This run uses the ASAP7 PDK with modified .lib files. The gates' delay, capacitance and power values were changed, so the results differ from those of the original ASAP7. The other PDK files (.lef, .gds, wire RC) are unchanged.

[config.mk]
export PLATFORM = asap7
export DESIGN_NAME = ifu_fetch
export DESIGN_NICKNAME = d
export VERILOG_FILES = /design/src/rtl/ifu_fetch.sv
export SDC_FILE = /design/constraint.sdc
export NUM_CORES = 1
export LEC_CHECK = 0
export BUFFER_PORTS_ARGS = -buffer_cell BUFx2_ASAP7_75t_R
export CORE_UTILIZATION = 50
export CORNER = TC
export DETAILED_ROUTE_END_ITERATION = 6
export PLACE_DENSITY = 0.81
export SKIP_CTS_REPAIR_TIMING = 1
export SLEW_MARGIN = 0
export SYNTH_ARGS = -nofsm -noshare
export SYNTH_HDL_FRONTEND = slang
export SYNTH_SLANG_ARGS = --single-unit
export TC_NLDM_LIB_FILES = /design/modified/asap7sc7p5t_AO_RVT_TT_nldm_211120.lib /design/modified/asap7sc7p5t_INVBUF_RVT_TT_nldm_220122.lib /design/modified/asap7sc7p5t_OA_RVT_TT_nldm_211120.lib /design/modified/asap7sc7p5t_SIMPLE_RVT_TT_nldm_211120.lib /design/modified/asap7sc7p5t_SEQ_RVT_TT_nldm_220123.lib
[constraint.sdc]
# times in ps, capacitances in fF
create_clock -name clk -period 370 [get_ports clk]
set_input_delay 18.5 -clock clk [delete_from_list [all_inputs] [get_ports clk]]
set_output_delay 18.5 -clock clk [all_outputs]
set_load 0.5 [all_outputs]
[src/rtl/ifu_fetch.sv]
// Instruction fetch unit: one outstanding 64-bit imem read per PC, 32-bit word select,
// output hold until decode accepts, and flush handling that drops late responses.
module ifu_fetch (
    input  logic        clk,
    input  logic        rst,
    input  logic [63:0] pc_i,
    input  logic        flush_i,
    output logic        pc_stall_o,
    output logic        imem_req_o,
    output logic [63:0] imem_addr_o,
    input  logic        imem_gnt_i,
    input  logic        imem_rvalid_i,
    input  logic [63:0] imem_rdata_i,
    input  logic        imem_rerr_i,
    output logic        inst_valid_o,
    output logic [31:0] inst_o,
    output logic [63:0] inst_pc_o,
    output logic        inst_fault_o,
    input  logic        id_ready_i
);

    localparam logic [31:0] NOP = 32'h0000_0013;

    typedef enum logic [2:0] {IDLE, REQ, WAIT, HOLD, DROP} state_t;

    state_t      state;
    state_t      next_state;
    logic [63:0] fetch_pc;
    logic        drop_pend;
    logic [31:0] inst_q;
    logic        fault_q;

    always_ff @(posedge clk) begin
        if (rst) begin
            state <= IDLE;
        end else begin
            state <= next_state;
        end
    end

    always_comb begin
        next_state = state;
        case (state)
            IDLE: begin
                if (!flush_i) begin
                    next_state = (pc_i[1:0] != 2'b00) ? HOLD : REQ;
                end
            end
            REQ: begin
                if (imem_gnt_i) begin
                    next_state = (drop_pend || flush_i) ? DROP : WAIT;
                end
            end
            WAIT: begin
                // A response arriving with the flush has already retired the bus slot.
                if (flush_i) begin
                    next_state = imem_rvalid_i ? IDLE : DROP;
                end else if (imem_rvalid_i) begin
                    next_state = HOLD;
                end
            end
            HOLD: begin
                if (id_ready_i || flush_i) begin
                    next_state = IDLE;
                end
            end
            DROP: begin
                if (imem_rvalid_i) begin
                    next_state = IDLE;
                end
            end
            default: next_state = IDLE;
        endcase
    end

    always_ff @(posedge clk) begin
        if (rst) begin
            fetch_pc  <= '0;
            drop_pend <= 1'b0;
            inst_q    <= '0;
            fault_q   <= 1'b0;
        end else begin
            case (state)
                IDLE: begin
                    if (!flush_i) begin
                        fetch_pc <= pc_i;
                        if (pc_i[1:0] != 2'b00) begin
                            inst_q  <= NOP;
                            fault_q <= 1'b1;
                        end
                    end
                end
                REQ: begin
                    if (flush_i && !imem_gnt_i) begin
                        drop_pend <= 1'b1;
                    end
                end
                WAIT: begin
                    if (imem_rvalid_i && !flush_i) begin
                        if (imem_rerr_i) begin
                            inst_q <= NOP;
                        end else begin
                            inst_q <= fetch_pc[2] ? imem_rdata_i[63:32] : imem_rdata_i[31:0];
                        end
                        fault_q <= imem_rerr_i;
                    end
                end
                HOLD: begin
                    if (id_ready_i || flush_i) begin
                        inst_q  <= '0;
                        fault_q <= 1'b0;
                    end
                end
                DROP: begin
                    if (imem_rvalid_i) begin
                        drop_pend <= 1'b0;
                    end
                end
                default: begin
                end
            endcase
        end
    end

    always_comb begin
        imem_req_o   = (state == REQ);
        imem_addr_o  = (state == REQ) ? {fetch_pc[63:3], 3'b000} : '0;
        inst_valid_o = (state == HOLD);
        inst_pc_o    = (state == HOLD) ? fetch_pc : '0;
        pc_stall_o   = !((state == HOLD) && id_ready_i);
    end

    assign inst_o       = inst_q;
    assign inst_fault_o = fault_q;

endmodule

[asap7_excerpts/config.mk]
# From asap7/config.mk (excerpt)
# A value set with ?= is a default, which the design's own settings replace.
export DONT_USE_CELLS          = *x1p*_ASAP7* *xp*_ASAP7*
export DONT_USE_CELLS          += SDF* ICG*
export IO_PLACER_H             ?= M4
export IO_PLACER_V             ?= M5
export MIN_ROUTING_LAYER       ?= M2
export MIN_CLK_ROUTING_LAYER   ?= M4
export MAX_ROUTING_LAYER       ?= M7
[asap7_excerpts/tech.lef]
# From asap7/lef/asap7_tech_1x_201209.lef (excerpt)
LAYER M1
  TYPE ROUTING ;
  DIRECTION VERTICAL ;
  PITCH 0.036 ;
  WIDTH 0.018 ;
END M1
LAYER M2
  TYPE ROUTING ;
  DIRECTION HORIZONTAL ;
  WIDTH 0.018 ;
  PITCH 0.045 0.036 ;
END M2
LAYER M3
  TYPE ROUTING ;
  DIRECTION VERTICAL ;
  PITCH 0.036 ;
  WIDTH 0.018 ;
END M3
LAYER M4
  TYPE ROUTING ;
  DIRECTION HORIZONTAL ;
  PITCH 0.048 ;
  WIDTH 0.024 ;
END M4
LAYER M5
  TYPE ROUTING ;
  DIRECTION VERTICAL ;
  PITCH 0.048 ;
  WIDTH 0.024 ;
END M5
LAYER M6
  TYPE ROUTING ;
  DIRECTION HORIZONTAL ;
  PITCH 0.064 ;
  WIDTH 0.032 ;
END M6
LAYER M7
  TYPE ROUTING ;
  DIRECTION VERTICAL ;
  PITCH 0.064 ;
  WIDTH 0.032 ;
  TYPE ROUTING ;
  DIRECTION VERTICAL ;
END M7
# From asap7/lef/asap7sc7p5t_28_R_1x_220121a.lef (excerpt)
SITE asap7sc7p5t
  CLASS CORE ;
  SIZE 0.054 BY 0.270 ;
END asap7sc7p5t
[asap7_excerpts/setRC.tcl]
# From asap7/setRC.tcl (excerpt)
# kohm/um and fF/um, for estimates until the routed wires are extracted.
set_layer_rc -layer M2 -resistance 4.62311E-02 -capacitance 1.84542E-01
set_layer_rc -layer M3 -resistance 3.63251E-02 -capacitance 1.53955E-01
set_layer_rc -layer M4 -resistance 2.03083E-02 -capacitance 1.89434E-01
set_layer_rc -layer M5 -resistance 1.93005E-02 -capacitance 1.71593E-01
set_layer_rc -layer M6 -resistance 1.18619E-02 -capacitance 1.76146E-01
set_layer_rc -layer M7 -resistance 1.25311E-02 -capacitance 1.47030E-01
set_wire_rc -signal -resistance 3.23151E-02 -capacitance 1.73323E-01
set_wire_rc -clock -resistance 5.13971E-02 -capacitance 1.44549E-01
[asap7_excerpts/modified/cells.lib]
/* modified .lib (not the original values) */
/* An excerpt, not the whole library; the values are the modified ones that the flow read. It holds,
   for a selection of cell families, the type with the most instances after synthesis of run 1. It
   also covers part of the worst setup path after layout of run 1. Some of that path's arcs have
   their delay table, with only the index points near the path's slews and loads. The other tables
   are samples, cut to their first index points. Units and nominal conditions, the same in each
   file, are given once. Everything else is left out. */
/* /design/modified/asap7sc7p5t_AO_RVT_TT_nldm_211120.lib (modified) */
library (asap7sc7p5t_AO_RVT_TT_nldm_211120) {
  delay_model : table_lookup;
  capacitive_load_unit (1,ff);
  leakage_power_unit : "1pW";
  time_unit : "1ps";
  voltage_unit : "1V";
  nom_voltage : 0.7;
  lu_table_template (delay_template_7x7_x1) {
    variable_1 : input_net_transition;
    variable_2 : total_output_net_capacitance;
  }
  cell (AO21x1_ASAP7_75t_R) {
    area : 0.08748;
    leakage_power () {
      value : 179.573;
    }
    pin (Y) {
      direction : output;
      function : "(A1 * A2) + (B)";
      timing () {
        related_pin : "A1";
        timing_sense : positive_unate;
        timing_type : combinational;
        cell_rise (delay_template_7x7_x1) {
          index_1 ("5, 10, 20");
          index_2 ("0.72, 1.44, 2.88");
          values ( \
            "20.0259, 23.9565, 31.0987", \
            "21.3566, 25.2852, 32.421", \
            "23.8008, 27.7337, 34.8839" \
          );
        }
      }
    }
    pin (A1) {
      direction : input;
      capacitance : 0.561585;
    }
    pin (A2) {
      direction : input;
      capacitance : 0.57572;
    }
    pin (B) {
      direction : input;
      capacitance : 0.576444;
    }
  }
}
/* /design/modified/asap7sc7p5t_INVBUF_RVT_TT_nldm_220122.lib (modified) */
library (asap7sc7p5t_INVBUF_RVT_TT_nldm_211120) {
  lu_table_template (delay_template_7x7_x1) {
    variable_1 : input_net_transition;
    variable_2 : total_output_net_capacitance;
  }
  power_lut_template (power_template_7x7_x1) {
    variable_1 : input_transition_time;
    variable_2 : total_output_net_capacitance;
  }
  cell (BUFx10_ASAP7_75t_R) {
    area : 0.20412;
    pin (Y) {
      direction : output;
      function : "A";
      timing () {
        related_pin : "A";
        timing_sense : positive_unate;
        timing_type : combinational;
        cell_rise (delay_template_7x7_x1) {
          index_1 ("20, 40, 80");
          index_2 ("23.04, 46.08");
          values ( \
            "39.56, 51.1847", \
            "46.896, 58.5947", \
            "57.6006, 69.3258" \
          );
        }
      }
    }
    pin (A) {
      direction : input;
      capacitance : 1.14659;
    }
  }
  cell (BUFx6f_ASAP7_75t_R) {
    area : 0.1458;
    leakage_power () {
      value : 896.306;
    }
    pin (Y) {
      direction : output;
      function : "A";
      internal_power () {
        related_pin : "A";
        rise_power (power_template_7x7_x1) {
          index_1 ("5, 10, 20");
          index_2 ("2.88, 5.76, 11.52");
          values ( \
            "0.450647, 0.471061, 0.491421", \
            "0.44137, 0.460318, 0.480914", \
            "0.428375, 0.444167, 0.461843" \
          );
        }
      }
    }
    pin (A) {
      direction : input;
      capacitance : 1.14273;
    }
  }
  cell (INVx1_ASAP7_75t_R) {
    area : 0.04374;
    leakage_power () {
      value : 57.2979;
    }
    pin (Y) {
      direction : output;
      function : "!A";
      timing () {
        related_pin : "A";
        timing_sense : negative_unate;
        timing_type : combinational;
        cell_rise (delay_template_7x7_x1) {
          index_1 ("5, 10, 20");
          index_2 ("0.72, 1.44, 2.88");
          values ( \
            "8.21951, 11.7111, 18.5348", \
            "10.3522, 13.8229, 20.6024", \
            "13.7959, 18.1696, 25.1859" \
          );
        }
      }
    }
    pin (A) {
      direction : input;
      capacitance : 0.452547;
    }
  }
}
/* /design/modified/asap7sc7p5t_OA_RVT_TT_nldm_211120.lib (modified) */
library (asap7sc7p5t_OA_RVT_TT_nldm_211120) {
  lu_table_template (delay_template_7x7_x1) {
    variable_1 : input_net_transition;
    variable_2 : total_output_net_capacitance;
  }
  cell (OA211x2_ASAP7_75t_R) {
    area : 0.11664;
    leakage_power () {
      value : 182.213;
    }
    pin (Y) {
      direction : output;
      function : "(A1 * B * C) + (A2 * B * C)";
      timing () {
        related_pin : "A1";
        timing_sense : positive_unate;
        timing_type : combinational;
        cell_rise (delay_template_7x7_x1) {
          index_1 ("5, 10");
          index_2 ("1.44, 2.88, 5.76");
          values ( \
            "28.3936, 32.9123, 40.4568", \
            "29.9144, 34.4388, 41.9743" \
          );
        }
      }
    }
    pin (A1) {
      direction : input;
      capacitance : 0.385593;
    }
    pin (A2) {
      direction : input;
      capacitance : 0.408357;
    }
    pin (B) {
      direction : input;
      capacitance : 0.311111;
    }
    pin (C) {
      direction : input;
      capacitance : 0.319519;
    }
  }
}
/* /design/modified/asap7sc7p5t_SIMPLE_RVT_TT_nldm_211120.lib (modified) */
library (asap7sc7p5t_SIMPLE_RVT_TT_nldm_211120) {
  lu_table_template (delay_template_7x7_x1) {
    variable_1 : input_net_transition;
    variable_2 : total_output_net_capacitance;
  }
  power_lut_template (power_template_7x7_x1) {
    variable_1 : input_transition_time;
    variable_2 : total_output_net_capacitance;
  }
  cell (AND2x2_ASAP7_75t_R) {
    area : 0.08748;
    leakage_power () {
      value : 295.078;
    }
    pin (Y) {
      direction : output;
      function : "(A * B)";
      timing () {
        related_pin : "A";
        timing_sense : positive_unate;
        timing_type : combinational;
        cell_rise (delay_template_7x7_x1) {
          index_1 ("5, 10");
          index_2 ("1.44, 2.88");
          values ( \
            "30.021, 35.5569", \
            "31.8924, 37.4116" \
          );
        }
      }
    }
    pin (A) {
      direction : input;
      capacitance : 0.323828;
    }
    pin (B) {
      direction : input;
      capacitance : 0.352636;
    }
  }
  cell (NAND2x1_ASAP7_75t_R) {
    area : 0.08748;
    leakage_power () {
      value : 121.343;
    }
    pin (Y) {
      direction : output;
      function : "(!A) + (!B)";
    }
    pin (A) {
      direction : input;
      capacitance : 0.802048;
    }
    pin (B) {
      direction : input;
      capacitance : 0.802168;
    }
  }
  cell (NAND2x2_ASAP7_75t_R) {
    area : 0.1458;
    pin (Y) {
      direction : output;
      function : "(!A) + (!B)";
      timing () {
        related_pin : "A";
        timing_sense : negative_unate;
        timing_type : combinational;
        cell_rise (delay_template_7x7_x1) {
          index_1 ("40, 80");
          index_2 ("1.44, 2.88, 5.76");
          values ( \
            "36.8713, 43.9931, 55.8298", \
            "50.2912, 60.3455, 76.2926" \
          );
        }
      }
    }
    pin (A) {
      direction : input;
      capacitance : 1.55686;
    }
    pin (B) {
      direction : input;
      capacitance : 1.65201;
    }
  }
  cell (NOR2x1_ASAP7_75t_R) {
    area : 0.08748;
    leakage_power () {
      value : 181.359;
    }
    pin (Y) {
      direction : output;
      function : "(!A * !B)";
      timing () {
        related_pin : "B";
        timing_sense : negative_unate;
        timing_type : combinational;
        cell_fall (delay_template_7x7_x1) {
          index_1 ("20, 40, 80");
          index_2 ("0.72, 1.44");
          values ( \
            "13.084, 16.6142", \
            "17.1117, 21.9233", \
            "22.611, 29.0758" \
          );
        }
      }
      internal_power () {
        related_pin : "B";
        rise_power (power_template_7x7_x1) {
          index_1 ("5, 10");
          index_2 ("0.72, 1.44, 2.88");
          values ( \
            "0.36493, 0.372082, 0.377221", \
            "0.35336, 0.364365, 0.367418" \
          );
        }
      }
    }
    pin (A) {
      direction : input;
      capacitance : 0.981333;
    }
    pin (B) {
      direction : input;
      capacitance : 0.996836;
    }
  }
  cell (OR2x2_ASAP7_75t_R) {
    area : 0.08748;
    pin (Y) {
      direction : output;
      function : "(A) + (B)";
      timing () {
        related_pin : "B";
        timing_sense : positive_unate;
        timing_type : combinational;
        cell_rise (delay_template_7x7_x1) {
          index_1 ("40, 80");
          index_2 ("5.76, 11.52, 23.04");
          values ( \
            "42.2564, 55.1071, 80.4773", \
            "50.9379, 63.8322, 89.2276" \
          );
        }
      }
    }
    pin (A) {
      direction : input;
      capacitance : 0.354702;
    }
    pin (B) {
      direction : input;
      capacitance : 0.364535;
    }
  }
  cell (OR3x1_ASAP7_75t_R) {
    area : 0.08748;
    leakage_power () {
      value : 118.544;
    }
    pin (Y) {
      direction : output;
      function : "(A) + (B) + (C)";
    }
    pin (A) {
      direction : input;
      capacitance : 0.414056;
    }
    pin (B) {
      direction : input;
      capacitance : 0.387143;
    }
    pin (C) {
      direction : input;
      capacitance : 0.387344;
    }
  }
  cell (TIELOx1_ASAP7_75t_R) {
    area : 0.04374;
    leakage_power () {
      value : 2.38405;
    }
    pin (L) {
      direction : output;
      function : "0";
    }
  }
}
/* /design/modified/asap7sc7p5t_SEQ_RVT_TT_nldm_220123.lib (modified) */
library (asap7sc7p5t_SEQ_RVT_TT_nldm_220123) {
  lu_table_template (delay_template_7x7) {
    variable_1 : input_net_transition;
    variable_2 : total_output_net_capacitance;
  }
  power_lut_template (passive_power_template_7x1) {
    variable_1 : input_transition_time;
  }
  cell (DFFHQNx1_ASAP7_75t_R) {
    area : 0.2916;
    leakage_power () {
      value : 560.558;
    }
    pin (QN) {
      direction : output;
      function : "IQN";
      timing () {
        related_pin : "CLK";
        timing_sense : non_unate;
        timing_type : rising_edge;
        cell_fall (delay_template_7x7) {
          index_1 ("20, 40");
          index_2 ("2.88, 5.76, 11.52");
          values ( \
            "76.1056, 90.8971, 115.451", \
            "82.8027, 97.5967, 122.169" \
          );
        }
      }
    }
    pin (CLK) {
      direction : input;
      capacitance : 0.351305;
      internal_power () {
        when : "(!D * !QN)";
        fall_power (passive_power_template_7x1) {
          index_1 ("5, 10");
          values ( \
            "0.734511, 0.730118" \
          );
        }
      }
    }
    pin (D) {
      direction : input;
      capacitance : 0.413528;
    }
    ff (IQN,IQNN) {
      clocked_on : "CLK";
      next_state : "!D";
    }
  }
}
Results with the modified .lib:
* Use of the excerpt's cells after synthesis of run 1 *
cells by type
  cell type         count  area of all instances (sq um)
  NOR2x1            154    13.472
  DFFHQNx1          101    29.452
  NAND2x1           69     6.036
  OA211x2           65     7.582
  AO21x1            62     5.424
  BUFx6f            56     8.165
  INVx1             41     1.793
  AND2x2            33     2.887
  OR3x1             5      0.437
  OR2x2             4      0.350
  NAND2x2           2      0.292
  TIELOx1           1      0.044
  other types (18)  131    11.926
  total             724    87.859

* Slew, load and delay along the final worst setup path of run 1 *
With extracted wires. A load is pins plus wire; the timer also models wire resistance, so a delay can differ from the table's value at that load.

start of the path
  path type = flip-flop to output port
  clock arrival at the launching flip-flop = 75.5 ps

arc by arc
  cell type  pins       edge in and out  input wire delay (ps)  slew at the input (ps)  load capacitance (fF)  cell delay (ps)  arrival at the output (ps)
  DFFHQNx1   CLK to QN  rise to fall     0.0                    27.4                    3.33                   80.8             156.3
  NAND2x2    A to Y     fall to rise     0.2                    45.8                    2.33                   43.4             199.9
  OR2x2      B to Y     rise to rise     0.2                    43.7                    6.19                   43.7             243.8
  BUFx10     A to Y     rise to rise     0.8                    36.1                    31.11                  43.1             287.7
  NOR2x1     B to Y     rise to fall     14.4                   63.2                    1.18                   24.0             326.0
  BUFx2      A to Y     fall to fall     0.2                    25.8                    0.75                   28.6             354.8

at the end point
  arrival = 354.9 ps
  required time = 351.5 ps
  path slack = -3.4 ps

Results with the modified .lib:
==> metrics.txt, run 1 <==
maximum VDD drop=0.00411 V; Hold Vio Cnt, Final=0; worst slew pin tran=~160 ps; die width=about 15 microns; Synth top area share=roughly a third; LEAKAGE=roughly 220 nW; DRC violations left=0; DRT Pass-1 Iters=4; hold slack=4.79 ps; Distinct cells, synth=30; Crit Path Class=register to output pin; Seq cells post-synth=101; Critical Path Source Type=register; fin nets=1205; Worst EP required=352 ps; Clock transition at path regs=28 ps; setup ws final=-3.38 ps; CTS Root Cell=BUFx4; Max Cap Viol=0; Cell Area, Synth=87.9 sq um; Post-synth top cells=NOR2x1, DFFHQNx1, NAND2x1; CTS tree=done; initial core utilization=51.5%; GRT Total Usage=10.0%; final WL=2220 microns; Placement Rows=48; Critical Path End Type=output pin; Via density=6.37; diode count=0; CP Data Arrival Time=roughly 350 ps; die area=233 sq um; Avg Cell Area, Syn=between 0.1 and 0.15 sq um; first-pass GRT wire length=approximately 3000 microns; Fillers=904; Final setup viols=5; R2R depth=6; area of the multi-input gates=42.7 sq um; drt wl/cell=1.89 microns; pin count of the biggest net entering global routing=67; IO buf count=around 300; ys async rst share=0%; detailed-route via count=between 7000 and 8000; Main synth FF type=DFFHQNx1; status=complete, but fails checks; sequential fraction of the synthesis area=33.5%; CTS max path bufs=2; sequential cell area=~29 sq um; Worst Setup SP=state[1]; CP endpoint=imem_addr_o[38]; share of layout cells above drive strength 1=55.3%; final setup TNS=-9.35 ps; Slew Limit Fails=0; I/O pins=about 300; leading area contributor after synthesis=DFFHQNx1; H-tree lvl count=3; power density over the cells=12900 nW/um^2; crit-path max FO=27; initial drt markers=199; Slew headroom=50.2%; core box area=roughly 170 sq um; Hold WC Path Type=input pin to register; synth warn=1; post-DP HPWL=1500 microns; RSZ-0062 raised after global routing=true; routability congestion estimate=0.579; Mapped Cells=724; Max Clock Skew=~4.7 ps; GRT Residual Overflow=0; Synth area leaders=DFFHQNx1, NOR2x1, BUFx6f; total CTS buffers=9; FF-to-FF setup slack=21 ps; worst skew pair latency=roughly 77 ps; failing checks=setup timing; Worst R2R End=fetch_pc[26]; post-route antenna net violation count=0; Die H=15.3 microns; Util after Layout=about two thirds; critical register-to-register path startpoint=state[2]; final period utilization=101%; Area growth syn-to-layout=29.3%; fin crit period=about 370 ps; vias in the first global route=6174; Max Freq=2.68 GHz; CTS sink count=101; most common cell in the synthesized netlist=NOR2x1
## worst min path at each step
| stage | startpoint | endpoint | slack [ps] | cells after the start |
|---|---|---|---|---|
| 6_report | flush_i | drop_pend | 5 | 4 |
| 5_1_grt | imem_rdata_i[39] | inst_o[7] | 0.5 | 4 |
| 4_1_cts | pc_i[19] | fetch_pc[19] | -33 | 2 |
| 3_5_place_dp | pc_i[51] | fetch_pc[51] | 58 | 2 |
| 3_3_place_gp | pc_i[47] | fetch_pc[47] | 58 | 2 |
| 2_1_floorplan | imem_gnt_i | drop_pend | 40 | 2 |
## routing by layer
layer | routed length, microns | vias up | GRT usage (%)
M1 | - | 2970 | -
M7 | 0 | - | 0
M4 | 305 | 138 | 6.25
M2 | 799 | 3768 | 22.5
M6 | 0 | 0 | 0
M3 | 1000 | 581 | 16.8
M5 | 109 | 0 | 4.40
## flip-flops by register name, indices dropped and copies added, names as in the netlist
signal / flops
fetch_pc: 64
inst_o: 32
state: 3
drop_pend: 1
inst_fault_o: 1
## per-stage QoR
| step | std cells | cell area (sq um) | setup slack, ps | total power [mW] |
|---|---|---|---|---|
| after detailed placement | 1009 | 100 | 29.7 | 1.28 |
| after floorplan | 726 | 87.9 | 36.1 | 1.31 |
| after CTS | 1025 | 102 | -41.6 | 1.41 |
| after global placement | 1009 | 100 | 35.3 | 1.28 |
| final | 1171 | 114 | -3.38 | 1.47 |
| after global routing | 1171 | 114 | -16.6 | 1.52 |
## layout make-up
| type | count | area share [%] |
|---|---|---|
| tie | 3 | 0.115 |
| clock inverter | 5 | 0.359 |
| tap | 96 | 2.46 |
| multi-input combinational | 452 | 37.6 |
| sequential | 101 | 25.9 |
| inverter | 44 | 1.77 |
| timing repair buffer | 459 | 30.7 |
| clock buffer | 11 | 1.04 |
## logic make-up (layout without fill, tap and decap cells)
kind of cell,after synthesis,after routing,share of synthesized area (%)
buffers and inverters,170,519,17.9
flip-flops,101,101,33.5
other,1,3,0.0498
AND/OR/NAND/NOR,310,310,31.4
AO/OA/AOI/OAI,142,142,17.1
## placed cells by master, fill, tap and decap left out, types with 3 or more instances in the layout
master,count
OR2x2,4
AND4x1,5
BUFx6f,8
BUFx4,9
AO21x1,62
NOR2x1,153
BUFx2,422
AND3x1,31
OA211x2,65
DFFHQNx1,99
AOI221x1,3
INVx1,40
AND2x2,33
OR4x1,3
AO21x2,3
OA21x2,3
NAND2x1,69
TIELOx1,3
BUFx3,26
OR3x1,4
INVx2,4
## where the power goes
| part | switching [mW] | internal (mW) | total [mW] |
|---|---|---|---|
| Sequential | 0.0868 | 0.587 | 0.674 |
| Clock | 0.0909 | 0.0573 | 0.148 |
| Combinational | 0.289 | 0.358 | 0.647 |
| Total | 0.466 | 1.00 | 1.47 |
## critical path, cell delays in order (launching register included)
cell	delay, ps
DFFHQNx1	81
NAND2x2	43
OR2x2	44
BUFx10	43
NOR2x1	24
BUFx2	29
No activity file was read; power rests on OpenSTA's default activity.
==> run 2: changes to the inputs <==
--- a/config.mk
+++ b/config.mk
@@ -5,8 +5,9 @@
 export SDC_FILE = /design/constraint.sdc
 export NUM_CORES = 1
 export LEC_CHECK = 0
+export ABC_AREA = 1
 export BUFFER_PORTS_ARGS = -buffer_cell BUFx2_ASAP7_75t_R
-export CORE_UTILIZATION = 50
+export CORE_UTILIZATION = 51
 export CORNER = TC
 export DETAILED_ROUTE_END_ITERATION = 6
 export PLACE_DENSITY = 0.81
Results with the modified .lib:
==> metrics.txt, run 2 <==
fin crit period=378 ps (+4.65 ps); Distinct cells, synth=26 (-13%); detailed-route via count=8143 (+9.2%); Critical Path Source Type=register; crit-path max FO=8 (-70%); first-pass GRT wire length=3460 microns (+14%); Placement Rows=50 (+4.2%); RSZ-0062 raised after global routing=true; FF-to-FF setup slack=13 ps (-8 ps); post-synthesis adder-cell area fraction=0% (unchanged); Hold WC Path Type=input pin to register; Main synth FF type=DFFHQNx1; Worst Setup SP=state[1]; worst slew pin tran=104 ps (-55.5 ps); Hold Vio Cnt, Final=0 (unchanged); routability congestion estimate=0.571 (-1.3%); core box area=185 sq um (+8.4%); Avg Cell Area, Syn=0.115 sq um (-5.1%); Synth area leaders=DFFHQNx1, NOR2x1, NOR2x2; CTS sink count=101 (unchanged); H-tree lvl count=3 (unchanged); xor-xnor portion of the synthesized cell area=0% (unchanged); Mapped Cells=840 (+16%); Cell Area, Synth=96.7 sq um (+10%); Largest register FFs=64 (unchanged); CP Data Arrival Time=360 ps (+5 ps); failing checks=setup timing; GRT Total Usage=10.8% (+0.72 points); Slew Limit Fails=0 (unchanged); setup ws final=-8.03 ps (-4.65 ps); maximum VDD drop=0.00576 V (+40%); Critical Path End Type=output pin; total CTS buffers=9 (unchanged); Die H=15.8 microns (+3.4%); CTS Root Cell=BUFx4; commonest non-fill, non-tap cells in the layout=BUFx2, NOR2x1, BUFx3; LEAKAGE=256 nW (+18%); post-synthesis compound-gate area fraction=16.6% (-0.51 points); Slew headroom=67.6% (+17 points); power density over the cells=17700 nW/um^2 (+37%); largest family of logic cells by synthesized area=simple AND/OR/NAND/NOR gates; diode count=0 (unchanged); Max Cap Viol=0 (unchanged); final period utilization=102% (+1.3 points); CP endpoint=imem_addr_o[21]; Seq cells post-synth=101 (unchanged); final WL=2490 microns (+12%); most common cell in the synthesized netlist=NOR2x1; GRT Residual Overflow=0 (unchanged); DRT Pass-1 Iters=4 (unchanged); CTS max path bufs=2 (unchanged); fin nets=1284 (+6.6%); Simple-Gate Fraction of Synth Area=35.8% (+4.4 points); leading area contributor after synthesis=DFFHQNx1; Final setup viols=58 (+53); die area=249 sq um (+6.9%); hold slack=2.67 ps (-2.12 ps); Max Freq=2.65 GHz (-1.2%); Synth top area share=30.5% (-3.1 points); share of layout cells above drive strength 1=55.1% (-0.14 points); drt wl/cell=1.99 microns (+4.9%); ys async rst share=0% (unchanged); DRC violations left=0 (unchanged); worst skew pair latency=79 ps (+2 ps); final setup TNS=-174 ps (-165 ps); post-DP HPWL=1750 microns (+16%); Max Clock Skew=4.44 ps (-0.228 ps); Area growth syn-to-layout=33.2%; pin count of the biggest net entering global routing=62 (-7.5%); R2R depth=9 (+3); CTS tree=done; I/O pins=299 (unchanged); die width=15.8 microns (+3.4%); post-route antenna net violation count=0 (unchanged); sequential fraction of the synthesis area=30.5% (-3.1 points); Post-synth top cells=NOR2x1, INVx1, DFFHQNx1; synth warn=1 (unchanged); Worst R2R End=inst_o[17]; initial core utilization=52.2% (+0.78 points); Fillers=927 (+2.5%); vias in the first global route=7134 (+16%); Clock transition at path regs=33 ps (+5 ps); status=complete, but fails checks; IO buf count=295 (unchanged); initial drt markers=193 (-3.0%); Crit Path Class=register to output pin; Largest Register=fetch_pc; Worst EP required=352 ps (about the same); commonest non-fill, non-tap cell in the layout=BUFx2; critical register-to-register path startpoint=state[1]; Via density=6.49 (+2.0%)
-- run 2: cell count changes after synthesis, moves of 9 or more --
cell     previous run  this run
BUFx6f             56         3
OR3x1               5        66
OAI21x1             1        41
INVx1              41       107
BUFx3              11        58
NAND2x1            69         4
BUFx2              52        61
NOR2x2              0        61
AO21x1             62        32
-- run 2: area by class of cell --
type	count	area, sq um	area share [%]
Multi-Input combinational cell	495	51.9	40.3
Timing Repair Buffer	425	36.4	28.3
Sequential cell	101	29.5	22.9
Inverter	112	5.19	4.03
Tap cell	100	2.92	2.26
Clock inverter	7	1.59	1.23
Clock buffer	9	0.919	0.713
Timing Repair inverter	2	0.248	0.192
Tie cell	3	0.131	0.102
-- run 2: cells by family after synthesis --
kind of cell,Yosys count
other,1
DFF,101
buffers and inverters,243
AOI/OAI and AO/OA,146
and+or+nand+nor,349
-- run 2: layer usage --
metal	up-vias	GRT usage [%]	routed length (microns)
M6	0	0	0
M2	4106	23.2	808
M5	0	5.75	166
M7	-	0	0
M3	654	19.6	1180
M4	175	4.64	339
M1	3208	-	-
-- run 2: power by group --
part	internal (mW)	switching [mW]	total, mW
combinational	0.706	0.616	1.32
clock	0.0531	0.103	0.156
sequential	0.711	0.0948	0.805
total	1.47	0.815	2.28
-- run 2: per-stage QoR --
stage / std cells / instance area [sq um] / utilization [%] / power [mW] / setup WS [ps]
3_3_place_gp: 1134 / 113 / 61.0 / 1.99 / 41.4
2_1_floorplan: 842 / 96.8 / - / 1.91 / 36.4
5_1_grt: 1254 / 129 / 69.6 / 2.36 / -22.2
4_1_cts: 1150 / 116 / 62.4 / 2.14 / -46.0
3_5_place_dp: 1134 / 113 / 61.0 / 2.00 / 36.1
6_report: 1254 / 129 / 69.6 / 2.28 / -8.03
-- run 2: worst min path at each step --
stage                          start         end  slack [ps]  cells past startpoint
floorplan              imem_rvalid_i    state[0]          42                      3
global placement       imem_rvalid_i    state[1]          71                      4
detailed placement     imem_rvalid_i    state[0]          71                      4
CTS                    imem_rvalid_i    state[1]         -20                      4
global route        imem_rdata_i[51]  inst_o[19]         0.1                      5
finish              imem_rdata_i[49]  inst_o[17]           3                      5
-- run 2: critical path: stages, from the launching register on --
cell and delay, ps:
DFFHQNx1 78, BUFx3 35, NAND2x2 24, NOR2x1 25, INVx4 22, BUFx6f 27, BUFx12f 24, NOR2x1 15
BUFx3 26
